## src/rtl/subleq_loader.sv

```systemverilog
// Boot-time program loader for the SUBLEQ processor: accepts a length-prefixed,
// checksummed word stream and writes it into RAM from address 0, releasing cpu_reset on success.
module subleq_loader #(
  parameter int ADDR_WIDTH = 8,
  parameter int DATA_WIDTH = 16
) (
  input  logic                  clk,
  input  logic                  reset,
  input  logic                  start,
  input  logic                  in_valid,
  input  logic [DATA_WIDTH-1:0] in_data,
  output logic                  in_ready,
  output logic                  ram_we,
  output logic [ADDR_WIDTH-1:0] ram_addr,
  output logic [DATA_WIDTH-1:0] ram_wdata,
  output logic                  cpu_reset,
  output logic                  busy,
  output logic                  done,
  output logic                  error
);

  localparam int unsigned MAX_LEN = 2 ** ADDR_WIDTH;

  typedef enum logic [2:0] {
    S_IDLE,
    S_LEN,
    S_LOAD,
    S_CHECK,
    S_DONE,
    S_ERR
  } state_e;

  state_e                state_q, state_d;
  logic [ADDR_WIDTH:0]   len_q, len_d;
  logic [ADDR_WIDTH:0]   cnt_q, cnt_d;
  logic [DATA_WIDTH-1:0] sum_q, sum_d;
  logic                  we_q, we_d;
  logic [ADDR_WIDTH-1:0] addr_q, addr_d;
  logic [DATA_WIDTH-1:0] wdata_q, wdata_d;
  logic                  xfer;

  assign in_ready  = (state_q == S_LEN) || (state_q == S_LOAD) || (state_q == S_CHECK);
  assign busy      = in_ready;
  assign done      = (state_q == S_DONE);
  assign error     = (state_q == S_ERR);
  assign cpu_reset = (state_q != S_DONE);
  assign xfer      = in_valid && in_ready;

  assign ram_we    = we_q;
  assign ram_addr  = addr_q;
  assign ram_wdata = wdata_q;

  always_comb begin
    // NOTE: every variable gets a default first so no path can infer a latch.
    state_d = state_q;
    len_d   = len_q;
    cnt_d   = cnt_q;
    sum_d   = sum_q;
    we_d    = 1'b0;
    addr_d  = addr_q;
    wdata_d = wdata_q;

    unique case (state_q)
      S_IDLE: begin
        if (start) state_d = S_LEN;
      end
      S_LEN: begin
        if (xfer) begin
          len_d = in_data[ADDR_WIDTH:0];
          cnt_d = '0;
          sum_d = '0;
          if (in_data == '0)                state_d = S_CHECK;
          else if (32'(in_data) > MAX_LEN)  state_d = S_ERR;
          else                              state_d = S_LOAD;
        end
      end
      S_LOAD: begin
        if (xfer) begin
          we_d    = 1'b1;
          addr_d  = cnt_q[ADDR_WIDTH-1:0];
          wdata_d = in_data;
          sum_d   = sum_q + in_data;
          cnt_d   = cnt_q + 1'b1;
          if (cnt_q + 1'b1 == len_q) state_d = S_CHECK;
        end
      end
      S_CHECK: begin
        if (xfer) state_d = (in_data == sum_q) ? S_DONE : S_ERR;
      end
      S_DONE, S_ERR: begin
        if (start) begin
          state_d = S_LEN;
          cnt_d   = '0;
          sum_d   = '0;
        end
      end
      default: state_d = S_IDLE;
    endcase
  end

  // NOTE: sequential state uses non-blocking assignments so all registers update together.
  always_ff @(posedge clk) begin
    if (reset) begin
      state_q <= S_IDLE;
      len_q   <= '0;
      cnt_q   <= '0;
      sum_q   <= '0;
      we_q    <= 1'b0;
      addr_q  <= '0;
      wdata_q <= '0;
    end else begin
      state_q <= state_d;
      len_q   <= len_d;
      cnt_q   <= cnt_d;
      sum_q   <= sum_d;
      we_q    <= we_d;
      addr_q  <= addr_d;
      wdata_q <= wdata_d;
    end
  end

endmodule

```

## config.mk

```make
export PLATFORM = ihp-sg13g2
export DESIGN_NAME = subleq_loader
export DESIGN_NICKNAME = d
export VERILOG_FILES = /design/src/rtl/subleq_loader.sv
export SDC_FILE = /design/constraint.sdc
export NUM_CORES = 1
export LEC_CHECK = 0
export BUFFER_PORTS_ARGS = -buffer_cell sg13g2_buf_4
export CAP_MARGIN = 20
export CORE_MARGIN = 20
export CORE_UTILIZATION = 65
export CTS_CLUSTER_SIZE = 4
export DETAILED_ROUTE_END_ITERATION = 16
export GPL_TIMING_DRIVEN = 1
export PLACE_DENSITY = 0.88
export SYNTH_ARGS = -nofsm -noshare
export SYNTH_HDL_FRONTEND = slang
export SYNTH_SLANG_ARGS = --single-unit
```

## constraint.sdc

```tcl
create_clock -name clk -period 5.45 [get_ports clk]
set_clock_uncertainty 0.2 [all_clocks]
set_input_delay 0.545 -clock clk [delete_from_list [all_inputs] [get_ports clk]]
set_output_delay 0.545 -clock clk [all_outputs]
set_load 0.1 [all_outputs]
```

After elaboration in Yosys (flattened, before gate mapping)

Index checks and enable logic that the tools add are counted.

Add/sub/neg operators: 2
$lt $le $gt $ge: 1
Eq/ne operators: 14
Mux-type cells: 18
Bitwise logic cells: 1
Reduce and logical (&&, ||, !) cells: 13

Operators with widths:

| cell                                                                    | number |
|---|---|
| 16-bit 2-to-1 mux                                                       | 3 |
| 16-bit one-hot mux with 3 select lines                                  | 1 |
| 9-bit 2-to-1 mux                                                        | 3 |
| 9-bit one-hot mux with 3 select lines                                   | 1 |
| 3-bit 2-to-1 mux                                                        | 7 |
| 16-bit adder                                                            | 1 |
| 16-bit == test                                                          | 1 |
| 16-bit by 9-bit > comparator with 1-bit output, second input constant   | 1 |
| 16-bit zero test                                                        | 1 |
| 3-bit one-hot mux with 4 select lines                                   | 1 |
| 9-bit by 1-bit adder with 9-bit output, second input constant           | 1 |
| 9-bit == test                                                           | 1 |
| 2-bit inequality test, second input constant                            | 4 |
| 3-bit by 2-bit == test with 1-bit output, second input constant         | 2 |
| 3-bit == test, second input constant                                    | 2 |
| 5-bit AND reduction                                                     | 1 |
| 2-bit by 1-bit inequality test with 1-bit output, second input constant | 2 |
| 2-bit AND reduction                                                     | 2 |
| 4-bit AND reduction                                                     | 1 |
| 2-bit OR reduction                                                      | 2 |
| 3-bit by 1-bit == test with 1-bit output, second input constant         | 1 |
| 3-bit zero test                                                         | 1 |
| 3-bit inequality test, second input constant                            | 1 |
| 3-bit nonzero test                                                      | 1 |
| 5 further kinds                                                         | 7 |

Register bits after elaboration: 62
Input port bits: 20
Output and inout bits: 30
Word-level logic and storage cells: 56

Longest topological paths before layout

Gate-level depths: netlist of the first run.

Word-level depth: 6
Mapped depth: 12

Worst setup path before layout of the first run

OpenSTA, ideal clock, no wires.

Path type: register -> output
From: reg state_q[0]
To: out done
Arrival: 1.720 ns
Setup slack: 2.985 ns
Stages on the path, launching flop included: 5
Cell sequence: dfrbpq_1 > buf_1 > inv_1 > nand3_1 > inv_1

Word-level cells in the longest chain between the ends: 1

Ends and longest elaborated chain:

| item                   | line | text |
|---|---|---|
| from (decl)            | 33   | `state_e state_q, state_d;` |
| from (signal assigned) | 112  | `state_q <= state_d;` |
| 3-bit == test          | 44   | `assign done = (state_q == S_DONE);` |
| to (decl)              | 18   | `output logic done,` |

No other way between the ends.

Worst setup path after layout of the first run

From: in in_data[4]
To: reg sum_q[13]

Word-level cells in the longest chain between the ends: 3

Ends and longest elaborated chain:

| item                                   | line | text |
|---|---|---|
| from (decl)                            | 11   | `input logic [DATA_WIDTH-1:0] in_data,` |
| 16-bit adder                           | 82   | `sum_d = sum_q + in_data;` |
| 16-bit 2-to-1 mux                      | 78   | `if (xfer) begin` |
| 16-bit one-hot mux with 3 select lines | 63   | `unique case (state_q)` |
| to (signal assigned)                   | 115  | `sum_q <= sum_d;` |
| to (decl)                              | 36   | `logic [DATA_WIDTH-1:0] sum_q, sum_d;` |

No other way between the ends. The select of a mux whose other input is x is not followed.
A chain may end at the register's enable or synchronous reset.

==> reports/metrics.yaml, run 1 <==
port_buffers: 49
fp.dieW_um: 150
path_max_fanout: 8
area_delta_synth_final_pct: 15.1
ir_drop_mv: 1.08
ys_seq_area_frac: 0.386
dieArea_mm2: 0.0225
netlist_area_mm2: 0.00786
clk_latency_ns: 0.33
grt_pass1_vias: 4014
drt_pass1_iterations: 6
drt-metal2-wl_mm: 8.41
violations: "max-fanout violations"
io_pins: 50
cts_setup_buffers: 0
diodes: 0
mostFrequentLayoutCell: "nand2_1"
synth_top_area_cell: "dfrbpq_1"
hold_viol: 0
tightest_slew_ns: 0.629
final.min_clock_period_ns: 2.16
final_nets: 700
end_kind: "flip-flop"
drc: 0
outcome: "complete, but fails checks"
critical_path.top_delay_family: "compound AO/OA/AOI/OAI gates"
cts_sinks: 62
crit_path_start_kind: "primary input"
numCtsBuffers: 17
antenna_left: 0
max_freq_ghz: 0.462
fin_crit_sh: 0.397
slew_headroom: 0.749
drv_fanout: 1
design_area_mm2: 0.00905
synth_warnings: 1
dr_total_vias: 4249
cp_num_buf_inv: 3
power_density_mw_per_mm2: 118
layout-drive-gt1-share: 0.110
placementRows: 28
syn_avg_cell_area_um2: 13.7
yosysTopAreaCellShare: 0.386
wl_metal3_mm: 6.06
ys_types: 35
drt-initial-drc-count: 323
p_leak_nw: 214
stdcell_count: 680
clock_tree.root_cell: "buf_4"
grt_max_degree: 17
cpMostUsedCell: "o21ai_1"
hpwl_mm: 12.4
placed_cell_area_mm2: 0.00865
rsz0062_at_grt: "no"
synth-seq-cells: 62
start_util: 0.679
synth.area.top_cells: "dfrbpq_1, nand2_1, a21oi_1, o21ai_1, nor2_1"
grt_first_pass_wirelength_mm: 25.4
grt_use_total: 0.0989
routabilityCongestion: 0.483
dp_cells: 661
layout_common_cells: "nand2_1, dfrbpq_1, tiehi"
max_stage_delay_ns: 0.24
worst_hold_path_type: "reg2reg"
die-height_um: 150
path_class: "in2reg"
maxSlewViolCount: 0
grt_overflow: 0
worstPathRequired_ns: 5.46
arrival_ns: 2.17
cts_hold_buffers: 0
antenna_found_initial: 0
wl_metal4_mm: 1.29
nWellTaps: 0
core_area_mm2: 0.0116
cts_resized: 0
cts_buffer_depth: 2
htree_levels: 4
critical_path.slowest_cell: "nand3_1"
syn_inst: 574
via_per_inst: 6.25
path_clk_slew_ns: 0.03
path_cells: "buf_4 -> buf_1 -> a21oi_1 -> o21ai_1 -> nor3_1 -> nand3_1 -> nand3_1 -> buf_1 -> o21ai_1 -> xnor2_1 -> a21oi_1 -> o21ai_1"
setup-tns-final_ns: 0
wire_per_inst_um: 23.2
drv_cap: 0
cts_tree: "built"
synth_top_flop_cell: "dfrbpq_1"
setup_viol: 0
wl_mm: 15.8
## path summary, 6_finish.rpt
path	to	slack (ns)	start	depth (start not counted)
worst max-delay path	sum_q[13]	3.29	in_data[4]	12
worst min-delay path	ram_addr[2]	0.1	ram_addr[2]	2
worst max register to register	sum_q[12]	3.33	sum_q[4]	10
worst min register to register	ram_addr[2]	0.1	ram_addr[2]	2
## synth_stat cells (2+ instances only)
cell and count:
dfrbpq_1 62, or3_1 3, a22oi_1 16, mux2_2 2, nand3_1 18, nor2b_1 5
nand4_1 9, or4_1 2, xor2_1 9, nand3b_1 5, nand2_1 96, and3_1 4
and2_1 9, nor2_2 5, buf_1 37, nor2_1 53, nor3_1 21, a21o_1 9
buf_2 7, o21ai_1 45, mux2_1 6, a21oi_1 58, nor4_1 13, inv_1 20
buf_8 7, buf_4 5, a221oi_1 6, or2_1 13, and4_1 2, nand2b_1 8
xnor2_1 15
## area by class of cell
type                       instances  area [um2]
clock buffer                      17         392
inverter                          21         116
sequential                        62        3040
tie                               62         450
timing repair buffer              83         958
clock inverter                     2        10.9
multi-input combinational        433        4090
fill                             489        2530
## worst reg2reg max path: cells and delay by family, from the launching register on
kind / cells / stage delay [ns]
and+or+nand+nor: 5 / 0.76
AOI/OAI and AO/OA: 3 / 0.46
muxes: 1 / 0.12
buffers and inverters: 1 / 0.21
DFF: 1 / 0.25
## stage by stage
step | hold slack, ns | util | setup slack [ns] | power (mW)
final | 0.0999 | 0.781 | 3.29 | 1.06
after global routing | 0.122 | 0.781 | 3.12 | 1.10
after CTS | 0.103 | 0.781 | 3.33 | 1.07
after detailed placement | 0.0946 | 0.747 | 2.97 | 0.716
after global placement | 0.0876 | 0.747 | 3.10 | 0.713
after floorplan | 0.0777 | - | 2.99 | 0.695
## flip-flops by register name (all words and copies together) (netlist names)
| name | flops |
|---|---|
| cnt_q | 9 |
| len_q | 9 |
| ram_wdata | 16 |
| sum_q | 16 |
| state_q | 3 |
| ram_we | 1 |
| ram_addr | 8 |
## layer usage
| layer | global-route usage | part of all wire | vias up |
|---|---|---|---|
| Metal3 | 0.133 | 0.38 | 240 |
| Metal1 | - | - | 2150 |
| Metal4 | 0.00188 | 0.082 | 2 |
| Metal5 | 0 | 0.00019 | - |
| Metal2 | 0.279 | 0.53 | 1857 |
## power breakdown
group          total [mW]  switching (mW)  internal (mW)
Combinational      0.0876          0.0583         0.0292
Sequential          0.624         0.00286          0.621
Clock               0.353           0.131          0.222
## cell families (layout without fill, tap and decap cells)
logic type | after synthesis | after routing | synth area share
AO/OA/AOI/OAI | 134 | 134 | 0.167
XOR/XNOR | 24 | 24 | 0.0443
buffers and inverters | 78 | 123 | 0.0930
flip-flops | 62 | 62 | 0.386
multiplexers | 8 | 8 | 0.0189
other | 1 | 62 | 0.000923
AND/OR/NAND/NOR | 267 | 267 | 0.290
Power figures use the tool's default switching activity.
==> run 2: changes to the inputs <==
- CORE_UTILIZATION: 65 -> 60
- PLACE_DENSITY: 0.88 -> 0.82
- clock period: 5.45 -> 2 ns (I/O delays scaled with it)
==> run 2 against run 1 <==
  * The flow still finishes with violations (max-fanout violations)
  * Global-route usage decreased by 0.24 points
  * Clock power increased to 2.7 times the previous value
  * Sequential share of layout area fell by 2.2 points
  * Routed wire length is 9.2% higher
  * First-iteration DRC count up 11%
  * Via count up 6.0%
  * Final area increased by 7.3%
  * Sequential power increased to 2.7 times the previous value
  * Critical endpoint is now sum_q[14]
==> reports/metrics.yaml, run 2 (same netlist as run 1, synthesis figures left out) <==
tightest_slew_ns: 0.266  # -0.363 ns
grt_pass1_vias: 4068  # +1.3%
start_util: 0.628  # -0.0509
antenna_left: 0  # unchanged
stdcell_count: 740  # +8.8%
fp.dieW_um: 154  # +3.0%
min-delay-start: "in_data[9]"
path_class: "in2reg"
cts_buffer_depth: 2  # unchanged
p_clk_frac: 0.326  # -0.006
io_pins: 50  # unchanged
mostFrequentLayoutCell: "nand2_1"
p_int_mw: 2.40  # +180%
drv_cap: 0  # unchanged
placementRows: 29  # +3.6%
htree_levels: 4  # unchanged
power_density_mw_per_mm2: 301  # +160%
p_leak_nw: 236  # +10%
worstHoldPathCells: 4  # +2
path_max_fanout: 6  # -2
critical_path.slowest_cell: "dlygate4sd3_1"
fin_util: 0.775  # -0.00604
wl_mm: 17.2  # +9.2%
port_buffers: 49  # unchanged
cp-startpoint: "in_data[10]"
comb_power_share: 0.093  # +0.011
grt_max_degree: 17  # unchanged
hold_ws_ns: 0.0143  # -0.0856 ns
outcome: "complete, but fails checks"
routabilityCongestion: 0.506  # +4.7%
layout_common_cells: "nand2_1, buf_1, tiehi"
grt_overflow: 0  # unchanged
regToRegStartpoint: "sum_q[4]"
final_nets: 760  # +8.6%
layout-drive-gt1-share: 0.126  # +0.0154
violations: "max-fanout violations"
p_sw_frac: 0.180  # -0.000367
die-height_um: 154  # +3.0%
p_switching_mw: 0.527  # +170%
numCtsBuffers: 17  # unchanged
path_clk_slew_ns: 0.03  # about the same
cts_sinks: 62  # unchanged
rsz0062_at_grt: "yes"
grt_use_total: 0.0964  # -0.00245
via_per_inst: 6.09  # -2.6%
setup_viol: 0  # unchanged
cts_tree: "built"
drt-initial-drc-count: 360  # +11%
max_freq_ghz: 0.504
ff2ff_setup_slack_ns: 0.05  # -3.28 ns
crit_path_start_kind: "primary input"
worst_hold_path_type: "in2reg"
nWellTaps: 0  # unchanged
dp_cells: 679  # +2.7%
worstPathRequired_ns: 1.99  # -3.47 ns
antenna_found_initial: 0  # unchanged
area_delta_synth_final_pct: 23.5
ir_drop_mv: 3.10  # +190%
end_kind: "flip-flop"
drt_pass1_iterations: 8  # +2
wire_per_inst_um: 23.3  # +0.35%
r2r_end: "sum_q[11]"
final.min_clock_period_ns: 1.98
diodes: 0  # unchanged
slew_headroom: 0.894  # +0.145
path_cells: "dlygate4sd3_1 -> buf_4 -> a22oi_1 -> nor3_1 -> o21ai_1 -> a21o_1 -> a21oi_1 -> a21o_1 -> nor4_2 -> mux2_1 -> o21ai_1"
hpwl_mm: 13.0  # +5.1%
clock_tree.root_cell: "buf_4"
arrival_ns: 1.98  # -0.19 ns
dr_total_vias: 4505  # +6.0%
drv_fanout: 1  # unchanged
drc: 0  # unchanged
max_stage_delay_ns: 0.36  # +0.12 ns
seqPwrFrac: 0.581  # -0.005
core_area_mm2: 0.0125  # +8.1%
total_power_mw: 2.93  # +170%
hold_viol: 0  # unchanged
grt_first_pass_wirelength_mm: 26.5  # +4.2%
hold-path-endpoint: "ram_wdata[9]"
clk_latency_ns: 0.34  # about the same
r2r_cells: 11  # +1
fin_crit_sh: 0.992
dieArea_mm2: 0.0239  # +6.1%
maxSlewViolCount: 0  # unchanged
-- run 2: cell count changes in the layout (fill, tap and decap cells not counted), moves of 2 or more --
| cell | change |
|---|---|
| buf_1 | +35 |
| buf_2 | +7 |
| dfrbpq_1 | -6 |
| dfrbpq_2 | +6 |
| dlygate4sd3_1 | +17 |
| nor4_1 | -2 |
| nor4_2 | +2 |
-- run 2: layer usage --
layer   track usage  wire, um
Metal5            0         0
Metal4      0.00347      1120
Metal2        0.270      9420
Metal3        0.130      6680
-- run 2: power groups by stage --
stage / Combinational (mW) / Sequential (mW) / Clock, mW
final: 0.271 / 1.70 / 0.955
after global routing: 0.292 / 1.70 / 1.03
after CTS: 0.257 / 1.70 / 0.975
after detailed placement: 0.237 / 1.72 / 0
after global placement: 0.229 / 1.72 / 0
after floorplan: 0.182 / 1.71 / 0
-- run 2: critical path, delay by kind of cell --
kind | cells | cell delay (ns)
buffers and inverters | 2 | 0.45
muxes | 1 | 0.19
and+or+nand+nor | 2 | 0.24
AOI/OAI and AO/OA | 6 | 0.88
-- run 2: per-stage QoR --
| stage | worst slack [ns] | area, um2 | TNS, ns |
|---|---|---|---|
| finish | 0.0153 | 9710 | 0 |
| global route | -0.0466 | 9710 | -0.178 |
| CTS | 0.0113 | 9480 | 0 |
| detailed placement | 0.00320 | 8790 | 0 |
| global placement | 0.0685 | 8790 | 0 |
| floorplan | 0.0714 | 8310 | 0 |
-- run 2: how the worst max path moves through the flow --
stage	to	slack [ns]	depth (start not counted)
final	sum_q[14]	0.02	11
after global routing	sum_q[12]	-0.05	12
after CTS	state_q[0]	0.01	9
after detailed placement	sum_q[11]	0.003	11
after global placement	sum_q[11]	0.07	11
after floorplan	done	0.07	4
-- run 2: final cells by class --
class | instances | area [um2]
Inverter | 21 | 118
Clock inverter | 2 | 10.9
Timing Repair Buffer | 143 | 1580
Multi-Input combinational cell | 433 | 4110
Tie cell | 62 | 450
Clock buffer | 17 | 392
Fill cell | 564 | 2810
Sequential cell | 62 | 3050
-- run 2: repair_timing --
item,CTS,global route
gates resized for setup,0,14
hold endpoints to repair,35,0
hold buffers,18,0
setup buffers,0,26
setup endpoints to repair,0,8
==> run 3: changes to the inputs <==
- ABC_AREA: default -> 1
- CORE_UTILIZATION: 60 -> 58
==> run 3 against run 2 <==
  * The flow still finishes with violations (max-fanout violations)
  * Clock power fell by 0.7%
  * Area after synthesis down 18%
  * Utilization increased by 3.1 points
  * Non-clock buffer count down 20
  * Combinational power is 23% higher
  * Sequential cell count did not move
  * Worst hold slack gained 0.073 ns
  * Sequential share of layout area is 3.8 points higher
  * Clock-buffer cell count stayed put
  * Die area fell by 11%
  * Maximum frequency is 0.78% higher
  * Via count decreased by 21%
  * Critical endpoint is now sum_q[15]
==> reports/metrics.yaml, run 3 <==
outcome: "complete, but fails checks"
violations: "max-fanout violations"
drv_cap: 0  # unchanged
grt_max_degree: 17  # unchanged
syn_avg_cell_area_um2: 13.9  # +1.5%
yosysMostFrequentCell: "inv_1"
maxSlewViolCount: 0  # unchanged
synth_top_area_cell: "dfrbpq_1"
netlist_area_mm2: 0.00643  # -18%
cts_sinks: 62  # unchanged
numCtsBuffers: 17  # unchanged
worstPathRequired_ns: 2.00  # about the same
io_pins: 50  # unchanged
final.min_clock_period_ns: 1.97  # -0.0154 ns
hold_viol: 0  # unchanged
diodes: 0  # unchanged
start_util: 0.600  # -0.0281
antenna_found_initial: 0  # unchanged
synth_top_flop_cell: "dfrbpq_1"
fin_util: 0.807  # +0.0314
grt_use_total: 0.0830  # -0.0135
area_delta_synth_final_pct: 34.5
drv_fanout: 1  # unchanged
wire_per_inst_um: 20.4  # -12%
end_kind: "flip-flop"
synth_warnings: 1  # unchanged
critical_path.slowest_cell: "dlygate4sd3_1"
hpwl_mm: 9.64  # -26%
clock_tree.root_cell: "buf_4"
ys_types: 29  # -17%
dieArea_mm2: 0.0211  # -11%
drt-initial-drc-count: 273  # -24%
path_clk_slew_ns: 0.03  # about the same
grt_first_pass_wirelength_mm: 20.3  # -23%
hold_ws_ns: 0.0872  # +0.0729 ns
synth-seq-cells: 62  # unchanged
p_leak_nw: 191  # -19%
path_max_fanout: 5  # -1
drc: 0  # unchanged
tightest_slew_ns: 0.341  # +0.0747 ns
antenna_left: 0  # unchanged
layout-drive-gt1-share: 0.167  # +0.0412
core_area_mm2: 0.0107  # -14%
rsz0062_at_grt: "yes"
ys_seq_area_frac: 0.472  # +0.0857
layout_common_cells: "inv_1, a21oi_1, tiehi"
dr_total_vias: 3562  # -21%
fp.dieW_um: 145  # -5.9%
htree_levels: 4  # unchanged
grt_overflow: 0  # unchanged
path_class: "in2reg"
num-fill-cells: 444  # -21%
worst_hold_path_type: "reg2reg"
max_stage_delay_ns: 0.35  # about the same
drt_pass1_iterations: 4  # -4
synth.area.top_cells: "dfrbpq_1, a21oi_1, nand2_1, o21ai_1, inv_1"
nWellTaps: 0  # unchanged
grt_pass1_vias: 3416  # -16%
slew_headroom: 0.864  # -0.0298
yosysTopAreaCellShare: 0.472  # +0.0857
cts_tree: "built"
final_nets: 667  # -12%
power_density_mw_per_mm2: 348  # +15%
setup_viol: 0  # unchanged
clk_latency_ns: 0.33  # about the same
syn_inst: 463  # -19%
placementRows: 27  # -6.9%
routabilityCongestion: 0.490  # -3.1%
ir_drop_mv: 4.10  # +32%
yosys-top-cells-count: "inv_1, a21oi_1, dfrbpq_1"
path_cells: "dlygate4sd3_1 -> buf_4 -> xor2_1 -> nand2_2 -> nand3_1 -> nand3_1 -> nand2b_2 -> nand3_1 -> nand2_2 -> nand2_2 -> nand2b_2 -> nand2_2 -> nand2_2 -> nand3_1 -> nand3_1 -> nand3_1 -> a21oi_1"
crit_path_start_kind: "primary input"
via_per_inst: 5.51  # -9.6%
fin_crit_sh: 0.985  # -0.00772
mostFrequentLayoutCell: "inv_1"
cpMostUsedCell: "nand3_1"
die-height_um: 145  # -5.9%
max_freq_ghz: 0.508  # +0.78%
port_buffers: 49  # unchanged
wl_mm: 13.2  # -23%
arrival_ns: 1.97  # about the same
cts_buffer_depth: 2  # unchanged
run 3: metrics by stage:
step                cells  TNS, ns  worst slack, ns  cell area [um2]  total power [mW]
floorplan             524        0            0.127             6880              1.94
global placement      581        0           0.0970             7660              2.03
detailed placement    581        0           0.0203             7660              2.04
CTS                   622        0           0.0117             8420              3.02
global route          647   -0.353          -0.0793             8650              3.11
finish                647        0           0.0307             8650              3.01
run 3: final timing paths:
kind          startpoint          end  slack (ns)  cells after the start
min reg2reg  ram_addr[1]  ram_addr[1]        0.09                      2
min          ram_addr[1]  ram_addr[1]        0.09                      2
max           in_data[3]    sum_q[15]        0.03                     17
max reg2reg     cnt_q[1]   state_q[0]        0.06                     17
run 3: layout make-up:
| class | instances | area, um2 | area share |
|---|---|---|---|
| tie | 62 | 450 | 0.0520 |
| sequential | 62 | 3040 | 0.352 |
| inverter | 71 | 397 | 0.0459 |
| clock inverter | 2 | 10.9 | 0.00126 |
| multi-input combinational | 310 | 2880 | 0.333 |
| clock buffer | 17 | 392 | 0.0453 |
| timing repair buffer | 123 | 1480 | 0.170 |
run 3: cell families (layout without fill, tap and decap cells):
logic type | Yosys count | after routing | synth area share
simple gates | 166 | 166 | 0.218
compound gates | 123 | 123 | 0.178
buf+inv | 90 | 213 | 0.0840
flops | 62 | 62 | 0.472
xor+xnor | 21 | 21 | 0.0474
other cells | 1 | 62 | 0.00113
run 3: what timing repair did:
item	CTS	global route
endpoints found under the setup margin	0	8
hold buffers	22	0
setup buffers	0	25
resized for setup	0	17
hold endpoints to repair	32	0
run 3: metal layers:
layer | up-vias | wire, um | GRT usage
Metal3 | 165 | 4870 | 0.113
Metal4 | 0 | 1030 | 0.00369
Metal2 | 1539 | 7290 | 0.231
Metal5 | - | 0 | 0
Metal1 | 1858 | - | -
run 3: report_power, final:
group	switching [mW]	internal, mW	total, mW
Sequential	0.0118	1.72	1.73
Combinational	0.219	0.114	0.332
Clock	0.344	0.604	0.948
run 3: worst max-delay path, delay by kind of cell:
| kind | cells | cell delay [ns] |
|---|---|---|
| AO/OA/AOI/OAI | 1 | 0.08 |
| AND/OR/NAND/NOR | 13 | 1.01 |
| buffers and inverters | 2 | 0.46 |
| XOR/XNOR | 1 | 0.20 |
